<file path="src/rtl/fp_mult_pkg.sv">
// Shared types and constants for the FP32 multiplier: rounding modes,
// operand classes, status bit positions and special encodings.
package fp_mult_pkg;

    localparam int unsigned BIAS = 127;

    localparam logic [30:0] QNAN       = 31'h7FC00000;
    localparam logic [30:0] INF_MAG    = 31'h7F800000;
    localparam logic [30:0] MAX_NORMAL = 31'h7F7FFFFF;
    localparam logic [30:0] MIN_NORMAL = 31'h00800000;

    localparam int unsigned ST_ZERO    = 0;
    localparam int unsigned ST_INF     = 1;
    localparam int unsigned ST_NAN     = 2;
    localparam int unsigned ST_TINY    = 3;
    localparam int unsigned ST_HUGE    = 4;
    localparam int unsigned ST_INEXACT = 5;

    typedef enum logic [2:0] {
        RND_NE = 3'd0,
        RND_TZ = 3'd1,
        RND_UP = 3'd2,
        RND_DN = 3'd3,
        RND_NA = 3'd4,
        RND_AW = 3'd5
    } rnd_mode_e;

    typedef enum logic [1:0] {
        CLS_ZERO = 2'd0,
        CLS_NORM = 2'd1,
        CLS_INF  = 2'd2
    } fp_class_e;

    function automatic fp_class_e classify(input logic [7:0] exp);
        if (exp == 8'h00)      return CLS_ZERO;
        else if (exp == 8'hFF) return CLS_INF;
        else                   return CLS_NORM;
    endfunction

    // True when the mode pushes the magnitude away from zero for this sign.
    function automatic logic rounds_away(input rnd_mode_e mode, input logic sign);
        return (mode == RND_AW) || (mode == RND_UP && !sign) || (mode == RND_DN && sign);
    endfunction

endpackage

</file>
<file path="src/rtl/fp_round.sv">
// Rounds a 24-bit mantissa using guard/sticky and the selected mode;
// reports carry-out of the mantissa and whether the result is inexact.
module fp_round
    import fp_mult_pkg::*;
(
    input  logic [23:0] mant,
    input  logic        guard,
    input  logic        sticky,
    input  logic        sign,
    input  rnd_mode_e   mode,
    output logic [23:0] mant_r,
    output logic        carry,
    output logic        inexact
);

    logic        inc;
    logic [24:0] sum;

    always_comb begin
        inexact = guard | sticky;
        inc     = 1'b0;
        unique case (mode)
            RND_NE:  inc = guard & (sticky | mant[0]);
            RND_TZ:  inc = 1'b0;
            RND_UP:  inc = ~sign & inexact;
            RND_DN:  inc = sign & inexact;
            RND_NA:  inc = guard;
            RND_AW:  inc = inexact;
            default: inc = guard & (sticky | mant[0]);
        endcase
        sum    = {1'b0, mant} + {24'h0, inc};
        carry  = sum[24];
        mant_r = sum[23:0];
    end

endmodule

</file>
<file path="src/rtl/fp_mult_zero_inf.sv">
// FP32 multiplier with one register stage, denormal flush-to-zero,
// zero/inf/NaN special cases and an aligned 8-bit status word.
module fp_mult_zero_inf
    import fp_mult_pkg::*;
(
    input  logic        clk,
    input  logic        rst,
    input  logic [31:0] a,
    input  logic [31:0] b,
    input  logic [2:0]  rnd,
    output logic [31:0] z,
    output logic [7:0]  status
);

    logic        sign;
    fp_class_e   cls_a, cls_b;
    rnd_mode_e   mode;

    logic [47:0]        prod;
    logic signed [9:0]  e_raw, e_norm, e_post;
    logic [23:0]        mant, mant_r;
    logic               guard, sticky, carry, inexact;
    logic [22:0]        frac;

    logic [31:0] z_next;
    logic [7:0]  status_next;

    assign sign  = a[31] ^ b[31];
    assign cls_a = classify(a[30:23]);
    assign cls_b = classify(b[30:23]);
    assign mode  = (rnd > 3'd5) ? RND_NE : rnd_mode_e'(rnd);

    assign prod  = {24'h0, 1'b1, a[22:0]} * {24'h0, 1'b1, b[22:0]};
    assign e_raw = 10'({2'b00, a[30:23]}) + 10'({2'b00, b[30:23]}) - 10'(BIAS);

    always_comb begin
        if (prod[47]) begin
            mant   = prod[47:24];
            guard  = prod[23];
            sticky = |prod[22:0];
        end else begin
            mant   = prod[46:23];
            guard  = prod[22];
            sticky = |prod[21:0];
        end
        e_norm = e_raw + {9'h0, prod[47]};
    end

    fp_round u_round (
        .mant    (mant),
        .guard   (guard),
        .sticky  (sticky),
        .sign    (sign),
        .mode    (mode),
        .mant_r  (mant_r),
        .carry   (carry),
        .inexact (inexact)
    );

    // A carry leaves mantissa 1.000..0, so only the exponent moves.
    assign frac   = carry ? 23'h0 : mant_r[22:0];
    assign e_post = e_norm + {9'h0, carry};

    always_comb begin
        z_next      = '0;
        status_next = '0;
        if ((cls_a == CLS_ZERO && cls_b == CLS_INF) || (cls_a == CLS_INF && cls_b == CLS_ZERO)) begin
            z_next              = {sign, QNAN};
            status_next[ST_NAN] = 1'b1;
        end else if (cls_a == CLS_INF || cls_b == CLS_INF) begin
            z_next              = {sign, INF_MAG};
            status_next[ST_INF] = 1'b1;
        end else if (cls_a == CLS_ZERO || cls_b == CLS_ZERO) begin
            z_next               = {sign, 31'h0};
            status_next[ST_ZERO] = 1'b1;
        end else if (e_post >= 10'sd255) begin
            status_next[ST_HUGE]    = 1'b1;
            status_next[ST_INEXACT] = 1'b1;
            if (mode == RND_NE || mode == RND_NA || rounds_away(mode, sign)) begin
                z_next              = {sign, INF_MAG};
                status_next[ST_INF] = 1'b1;
            end else begin
                z_next = {sign, MAX_NORMAL};
            end
        end else if (e_post <= 10'sd0) begin
            status_next[ST_TINY]    = 1'b1;
            status_next[ST_INEXACT] = 1'b1;
            if (rounds_away(mode, sign)) begin
                z_next = {sign, MIN_NORMAL};
            end else begin
                z_next               = {sign, 31'h0};
                status_next[ST_ZERO] = 1'b1;
            end
        end else begin
            z_next                  = {sign, e_post[7:0], frac};
            status_next[ST_INEXACT] = inexact;
        end
    end

    always_ff @(posedge clk) begin
        if (rst) begin
            z      <= '0;
            status <= '0;
        end else begin
            z      <= z_next;
            status <= status_next;
        end
    end

endmodule

</file>
<file path="config.mk">
export PLATFORM = asap7
export DESIGN_NAME = fp_mult_zero_inf
export DESIGN_NICKNAME = d
export VERILOG_FILES = /design/src/rtl/fp_mult_pkg.sv /design/src/rtl/fp_round.sv /design/src/rtl/fp_mult_zero_inf.sv
export SDC_FILE = /design/constraint.sdc
export NUM_CORES = 2
export LEC_CHECK = 0
export ABC_AREA = 1
export ABC_CLOCK_PERIOD_IN_PS = 3230
export BUFFER_PORTS_ARGS = -buffer_cell BUFx4_ASAP7_75t_R
export CAP_MARGIN = 0
export CORE_ASPECT_RATIO = 0.75
export CORE_UTILIZATION = 55
export CORNER = TC
export CTS_BUF_LIST = BUFx8_ASAP7_75t_R
export DETAILED_ROUTE_END_ITERATION = 10
export PLACE_DENSITY = 0.76
export SLEW_MARGIN = 15
export SYNTH_ARGS = -nofsm -noshare
export SYNTH_HDL_FRONTEND = slang
export SYNTH_HIERARCHICAL = 1
export SYNTH_MINIMUM_KEEP_SIZE = 0
export SYNTH_SLANG_ARGS = --single-unit
</file>
<file path="constraint.sdc">
# times in ps, capacitances in fF
create_clock -name clk -period 3230 [get_ports clk]
set_clock_uncertainty 5 [all_clocks]
set_input_delay 0 -clock clk [delete_from_list [all_inputs] [get_ports clk]]
set_output_delay 0 -clock clk [all_outputs]
set_load 3 [all_outputs]
</file>
<file path="asap7_excerpts/config.mk">
# Excerpt of asap7/config.mk
# The design's config.mk overrides what is set with ?=.
export DONT_USE_CELLS          = *x1p*_ASAP7* *xp*_ASAP7*
export DONT_USE_CELLS          += SDF* ICG*
export IO_PLACER_H             ?= M4
export IO_PLACER_V             ?= M5
export MIN_ROUTING_LAYER       ?= M2
export MIN_CLK_ROUTING_LAYER   ?= M4
export MAX_ROUTING_LAYER       ?= M7
</file>
<file path="asap7_excerpts/tech.lef">
# Excerpt of asap7/lef/asap7_tech_1x_201209.lef
LAYER M2
  TYPE ROUTING ;
  DIRECTION HORIZONTAL ;
  WIDTH 0.018 ;
  PITCH 0.045 0.036 ;
END M2
LAYER M3
  TYPE ROUTING ;
  DIRECTION VERTICAL ;
  PITCH 0.036 ;
  WIDTH 0.018 ;
END M3
LAYER M4
  TYPE ROUTING ;
  DIRECTION HORIZONTAL ;
  PITCH 0.048 ;
  WIDTH 0.024 ;
END M4
LAYER M5
  TYPE ROUTING ;
  DIRECTION VERTICAL ;
  PITCH 0.048 ;
  WIDTH 0.024 ;
END M5
LAYER M6
  TYPE ROUTING ;
  DIRECTION HORIZONTAL ;
  PITCH 0.064 ;
  WIDTH 0.032 ;
END M6
LAYER M7
  TYPE ROUTING ;
  DIRECTION VERTICAL ;
  PITCH 0.064 ;
  WIDTH 0.032 ;
  TYPE ROUTING ;
  DIRECTION VERTICAL ;
END M7
# Excerpt of asap7/lef/asap7sc7p5t_28_R_1x_220121a.lef
SITE asap7sc7p5t
  CLASS CORE ;
  SIZE 0.054 BY 0.270 ;
END asap7sc7p5t
</file>
<file path="asap7_excerpts/setRC.tcl">
# Excerpt of asap7/setRC.tcl
# kohm/um and fF/um, for estimates until the routed wires are extracted.
set_layer_rc -layer M2 -resistance 4.62311E-02 -capacitance 1.84542E-01
set_layer_rc -layer M3 -resistance 3.63251E-02 -capacitance 1.53955E-01
set_layer_rc -layer M4 -resistance 2.03083E-02 -capacitance 1.89434E-01
set_layer_rc -layer M5 -resistance 1.93005E-02 -capacitance 1.71593E-01
set_layer_rc -layer M6 -resistance 1.18619E-02 -capacitance 1.76146E-01
set_layer_rc -layer M7 -resistance 1.25311E-02 -capacitance 1.47030E-01
set_wire_rc -signal -resistance 3.23151E-02 -capacitance 1.73323E-01
set_wire_rc -clock -resistance 5.13971E-02 -capacitance 1.44549E-01
</file>
<file path="asap7_excerpts/cells.lib">
/* An excerpt, not the whole library; the values are those that the flow read. It holds, for a
   selection of cell families, the type with the most instances after synthesis. Some cells of the
   worst setup path after layout are included. Delay tables are given for some arcs of that path.
   The other tables are samples, cut to their first index points. Units and nominal conditions, the
   same in each file, are given once. Other cells, attributes and tables are omitted. */
/* asap7/lib/NLDM/asap7sc7p5t_INVBUF_RVT_TT_nldm_220122.lib.gz */
library (asap7sc7p5t_INVBUF_RVT_TT_nldm_211120) {
  delay_model : table_lookup;
  capacitive_load_unit (1,ff);
  leakage_power_unit : "1pW";
  time_unit : "1ps";
  voltage_unit : "1V";
  input_threshold_pct_fall : 50;
  input_threshold_pct_rise : 50;
  nom_temperature : 25;
  nom_voltage : 0.7;
  output_threshold_pct_fall : 50;
  output_threshold_pct_rise : 50;
  slew_lower_threshold_pct_fall : 10;
  slew_lower_threshold_pct_rise : 10;
  slew_upper_threshold_pct_fall : 90;
  slew_upper_threshold_pct_rise : 90;
  operating_conditions (PVT_0P7V_25C) {
    process : 1;
    temperature : 25;
    voltage : 0.7;
  }
  cell (INVx1_ASAP7_75t_R) {
    area : 0.04374;
    leakage_power () {
      value : 51.1588;
    }
    pin (Y) {
      direction : output;
      function : "!A";
    }
    pin (A) {
      direction : input;
      capacitance : 0.619928;
      rise_capacitance : 0.619928;
      fall_capacitance : 0.619647;
    }
  }
}
/* asap7/lib/NLDM/asap7sc7p5t_SIMPLE_RVT_TT_nldm_211120.lib.gz */
library (asap7sc7p5t_SIMPLE_RVT_TT_nldm_211120) {
  lu_table_template (delay_template_7x7_x1) {
    variable_1 : input_net_transition;
    variable_2 : total_output_net_capacitance;
  }
  power_lut_template (power_template_7x7_x1) {
    variable_1 : input_transition_time;
    variable_2 : total_output_net_capacitance;
  }
  cell (AND2x2_ASAP7_75t_R) {
    area : 0.08748;
    leakage_power () {
      value : 149.786;
    }
    pin (Y) {
      direction : output;
      function : "(A * B)";
      timing () {
        related_pin : "A";
        timing_sense : positive_unate;
        timing_type : combinational;
        cell_fall (delay_template_7x7_x1) {
          index_1 ("5, 10, 20, 40, 80, 160, 320");
          index_2 ("1.44, 2.88, 5.76, 11.52, 23.04, 46.08, 92.16");
          values ( \
            "19.9919, 23.1239, 28.4419, 38.1415, 57.0317, 94.551, 169.473", \
            "21.725, 24.9537, 30.1952, 40.002, 58.8645, 96.4032, 171.287", \
            "25.4196, 28.5315, 33.8085, 43.554, 62.4467, 99.9708, 174.893", \
            "32.0602, 35.2617, 40.5906, 50.3558, 69.2527, 106.786, 181.715", \
            "42.0096, 45.4473, 51.0381, 60.9304, 79.8153, 117.313, 192.227", \
            "56.0245, 59.8294, 65.762, 75.786, 94.7709, 132.358, 207.182", \
            "75.3548, 79.7091, 86.2756, 96.7841, 115.751, 153.2, 228.1" \
          );
        }
      }
    }
    pin (A) {
      direction : input;
      capacitance : 0.483326;
      rise_capacitance : 0.483326;
      fall_capacitance : 0.470103;
    }
    pin (B) {
      direction : input;
      capacitance : 0.526322;
      rise_capacitance : 0.526025;
      fall_capacitance : 0.526322;
    }
  }
  cell (FAx1_ASAP7_75t_R) {
    area : 0.20412;
    leakage_power () {
      value : 212.189;
    }
    pin (CON) {
      direction : output;
      function : "(!A * !B) + (!A * !CI) + (!B * !CI)";
      internal_power () {
        related_pin : "CI";
        when : "(!A * B)";
        rise_power (power_template_7x7_x1) {
          index_1 ("5, 10, 20");
          index_2 ("0.72, 1.44");
          values ( \
            "0.210659, 0.211477", \
            "0.209169, 0.209889", \
            "0.204622, 0.206806" \
          );
        }
      }
    }
    pin (SN) {
      direction : output;
      function : "(A * B * !CI) + (A * !B * CI) + (!A * B * CI) + (!A * !B * !CI)";
    }
    pin (A) {
      direction : input;
      capacitance : 1.82696;
      rise_capacitance : 1.82329;
      fall_capacitance : 1.82696;
    }
    pin (B) {
      direction : input;
      capacitance : 1.99671;
      rise_capacitance : 1.99586;
      fall_capacitance : 1.99671;
    }
    pin (CI) {
      direction : input;
      capacitance : 1.49446;
      rise_capacitance : 1.4923;
      fall_capacitance : 1.49446;
    }
  }
  cell (OR4x1_ASAP7_75t_R) {
    area : 0.10206;
    pin (Y) {
      direction : output;
      function : "(A) + (B) + (C) + (D)";
      timing () {
        related_pin : "A";
        timing_sense : positive_unate;
        timing_type : combinational;
        cell_fall (delay_template_7x7_x1) {
          index_1 ("5, 10, 20, 40, 80, 160, 320");
          index_2 ("0.72, 1.44, 2.88, 5.76, 11.52, 23.04, 46.08");
          values ( \
            "31.7586, 35.8419, 42.4204, 53.4668, 73.1916, 110.874, 185.607", \
            "32.5444, 36.6141, 43.2247, 54.2586, 73.9771, 111.687, 186.401", \
            "34.8746, 38.9533, 45.5377, 56.5837, 76.3293, 114.017, 188.751", \
            "40.6072, 44.657, 51.1899, 62.2446, 81.9758, 119.677, 194.4", \
            "49.3428, 53.5045, 60.4767, 71.8602, 91.7959, 129.553, 204.302", \
            "62.3564, 66.7744, 73.6248, 84.9738, 105.066, 143.264, 217.928", \
            "81.5583, 86.2878, 93.4991, 105.023, 125.225, 163.369, 238.772" \
          );
        }
      }
    }
    pin (A) {
      direction : input;
      capacitance : 0.596175;
      rise_capacitance : 0.596175;
      fall_capacitance : 0.592498;
    }
    pin (B) {
      direction : input;
      capacitance : 0.551855;
      rise_capacitance : 0.541074;
      fall_capacitance : 0.551855;
    }
    pin (C) {
      direction : input;
      capacitance : 0.547777;
      rise_capacitance : 0.537029;
      fall_capacitance : 0.547777;
    }
    pin (D) {
      direction : input;
      capacitance : 0.567232;
      rise_capacitance : 0.554792;
      fall_capacitance : 0.567232;
    }
  }
}
</file>
Cells and area after synthesis, for the excerpt's cell types

Cells by type:

| library cell                  | number | area (um^2) |
|---|---|---|
| INVx1                         | 916    | 40.066 |
| AND2x2                        | 526    | 46.014 |
| FAx1                          | 471    | 96.141 |
| OR4x1                         | 6      | 0.612 |
| types not in the excerpt (42) | 1144   | 134.398 |
| total                         | 3063   | 317.232 |

Slew, load and delay along the final worst setup path

With extracted wires. A load is pins plus wire; the timer also models wire resistance, so a delay can differ from the table's value at that load.

Kind: input port to flip-flop
Arrival at the input port: 0.0 ps

Arc by arc:

| library cell   | arc       | transitions  | wire delay to the input (ps) | input slew (ps) | fanout | output load (fF) | arc delay (ps) | output arrival (ps) |
|---|---|---|---|---|---|---|---|---|
| BUFx4          | A to Y    | fall to fall | 0.0                          | 0.1             | 29     | 32.97            | 49.5           | 49.6 |
| AND2x2         | A to Y    | fall to fall | 3.4                          | 70.2            | 2      | 3.13             | 43.4           | 96.3 |
| FAx1           | B to CON  | fall to rise | 0.2                          | 17.5            | 5      | 6.46             | 69.6           | 166.0 |
| FAx1           | CON to SN | rise to fall | 0.0                          | 133.0           | 1      | 2.13             | 43.0           | 209.0 |
| FAx1           | B to CON  | fall to rise | 0.2                          | 67.4            | 5      | 5.69             | 80.0           | 289.3 |
| FAx1           | CON to SN | rise to fall | 0.0                          | 121.4           | 1      | 1.88             | 39.2           | 328.5 |
| FAx1           | A to CON  | fall to rise | 0.1                          | 60.8            | 5      | 6.05             | 76.6           | 405.2 |
| FAx1           | CON to SN | rise to fall | 0.0                          | 126.7           | 2      | 2.13             | 42.2           | 447.4 |
| XOR2x2         | A to Y    | fall to rise | 0.2                          | 67.7            | 2      | 1.83             | 48.3           | 495.9 |
| AND2x2         | B to Y    | rise to rise | 0.3                          | 15.5            | 1      | 0.70             | 20.9           | 517.0 |
| INVx1          | A to Y    | rise to fall | 0.1                          | 9.1             | 2      | 4.06             | 18.2           | 535.2 |
| FAx1           | B to CON  | fall to rise | 0.3                          | 30.9            | 3      | 3.08             | 47.5           | 583.0 |
| (+27 left out) | -         | -            | -                            | -               | -      | -                | -              | - |
| AND3x1         | A to Y    | fall to fall | 0.0                          | 10.9            | 1      | 0.92             | 16.7           | 1515.4 |
| AOI211x1       | B to Y    | fall to rise | 0.1                          | 10.0            | 2      | 1.92             | 21.3           | 1536.7 |
| NOR2x1         | B to Y    | rise to fall | 0.1                          | 34.3            | 1      | 0.57             | 13.4           | 1550.2 |
| AO21x1         | A1 to Y   | fall to fall | 0.0                          | 14.9            | 2      | 1.64             | 26.5           | 1576.7 |
| XOR2x2         | A to Y    | fall to fall | 0.1                          | 16.1            | 5      | 3.89             | 35.1           | 1611.9 |
| OR4x1          | A to Y    | fall to fall | 0.3                          | 20.8            | 1      | 1.27             | 38.1           | 1650.3 |
| AOI21x1        | B to Y    | fall to rise | 0.1                          | 18.0            | 1      | 1.31             | 16.7           | 1667.1 |
| OAI21x1        | B to Y    | rise to fall | 0.1                          | 21.3            | 1      | 1.10             | 14.0           | 1681.2 |
| OAI21x1        | A2 to Y   | fall to rise | 0.1                          | 15.2            | 8      | 8.93             | 44.7           | 1726.0 |
| NOR2x2         | B to Y    | rise to fall | 0.8                          | 86.4            | 2      | 2.14             | 23.7           | 1750.5 |
| NAND2x1        | B to Y    | fall to rise | 0.1                          | 25.5            | 22     | 22.62            | 100.4          | 1851.0 |
| OAI21x1        | A2 to Y   | rise to fall | 5.5                          | 217.9           | 1      | 0.74             | 24.9           | 1881.4 |

Arrival time: 1881.5 ps
Required time: 3261.6 ps
Path slack: 1380.1 ps

==> run metrics <==
status=finished clean; drt first pass iters=5; fin util=0.571; share of cells above drive strength 1=0.304; max-cap violations=0; gr ovfl total=0; DP Area=323 um2; Worst Max-Slew Pin Slew=approximately 220 ps; drt wl/cell=between 1.5 and 2 um; FMAX=541 MHz; critical path peak fanout=29; initial core utilization=0.558; most frequent cells in the layout=INVx1 (915), AND2x2 (526), FAx1 (471); CP arrival=1881 ps; post-DP HPWL=approximately 5400 um; Port Buffers=about 110; total global-route track usage=0.118; most used cell, CP=NOR2x1; DRC Markers=0; Vias/cell=between 6 and 7; fin nets=roughly 3,600; final setup TNS=0 ps; crit path launch type=primary input; CORE AREA=roughly 570 um2; Post-DRT Antenna Nets=0; Synth Warn #=33; min cycle time layout=between 1500 and 2000 ps; drt total wl=roughly 6300 um; Hold Crit Class=in2reg; most common cell after layout, fill and taps aside=INVx1; Die Wd=around 30 um; DIE AREA=between 600 and 700 um2; CTS tree=built; Sink Count=38; vias in the first global route=21,500; CTS buffer count=5; 1st-iter DRT viols=between 500 and 600; via count=between 20,000 and 25,000; Rows=between 70 and 80; Critical Path End Type=flop; Slew HR=0.319; H-Tree Depth=2; Slew Limit Fails=0; crit path kind=in2reg; Final Cycle Share=0.573; Placed Cells=3,235; final hold viol count=0; post-route insts no fill=about 3,200; crit path buf inv count=6; Syn Inst Count=roughly 3,000; Clock Path Buffers=2; die height=around 23 um; Clock transition at path regs=roughly 14 ps; Post-Syn Area per Cell=0.104 um2; io pins=about 110; Layout area overhead=2.35%; Final Setup Violations=0; CTS Root Cell=BUFx8; post-CTS sizing=0; Crit path largest cell delay=119 ps; Mapped Area=approximately 320 um2; Worst Path Required=~3300 ps; Final Instance Area=between 300 and 400 um2; slowest cell on the critical path=FAx1; largest net degree at the start of global routing=32; RSZ-0062 raised after global routing=no; ant diodes=0; cell family with most CP delay=simple AND/OR/NAND/NOR gates; global-route wire length before repair=about 11,000 um; routability cong.=slightly above 0.6
==> timing repair <==
item / 4_1_cts / 5_1_grt
hold buffers: 2 / 0
setup endpoints to repair: 0 / 0
hold endpoints to repair: 6 / 0
setup buffers: 0 / 0
==> sequential cells by signal (all words and copies together) (netlist names) <==
signal and count:
status 6, z 32
==> worst paths after layout <==
kind / start / end / slack (ps) / cells past startpoint
setup / recovery: b[22] / z[15] / 1380 / 47
hold / removal: rst / z[23] / 9 / 5
==> stage by stage <==
stage               hold slack [ps]  setup slack, ps
floorplan                      21.3             1660
global placement               23.5             1374
detailed placement             23.6             1329
CTS                            6.45             1374
global route                   8.90             1290
finish                         8.74             1380
==> final cells by class <==
class / count / area [um2]
Fill cell: 2969 / 243
Tap cell: 191 / 5.57
Tie cell: 3 / 0.131
Inverter: 925 / 40.7
Timing Repair Buffer: 108 / 11.0
Multi-Input combinational cell: 1972 / 255
Sequential cell: 38 / 11.1
Clock buffer: 6 / 1.05
==> metal layers <==
metal  wire (um)  vias up  track usage
M7             0        -            0
M6             0        0            0
M5           102        2       0.0115
M4          1110       98       0.0406
M3          2880     1717        0.226
M2          2160    12100        0.296
M1             -     7637            -
Power is left out: the tool's default activity adds up to more than one toggle a clock period on the data nets, which glitch-free logic cannot reach.
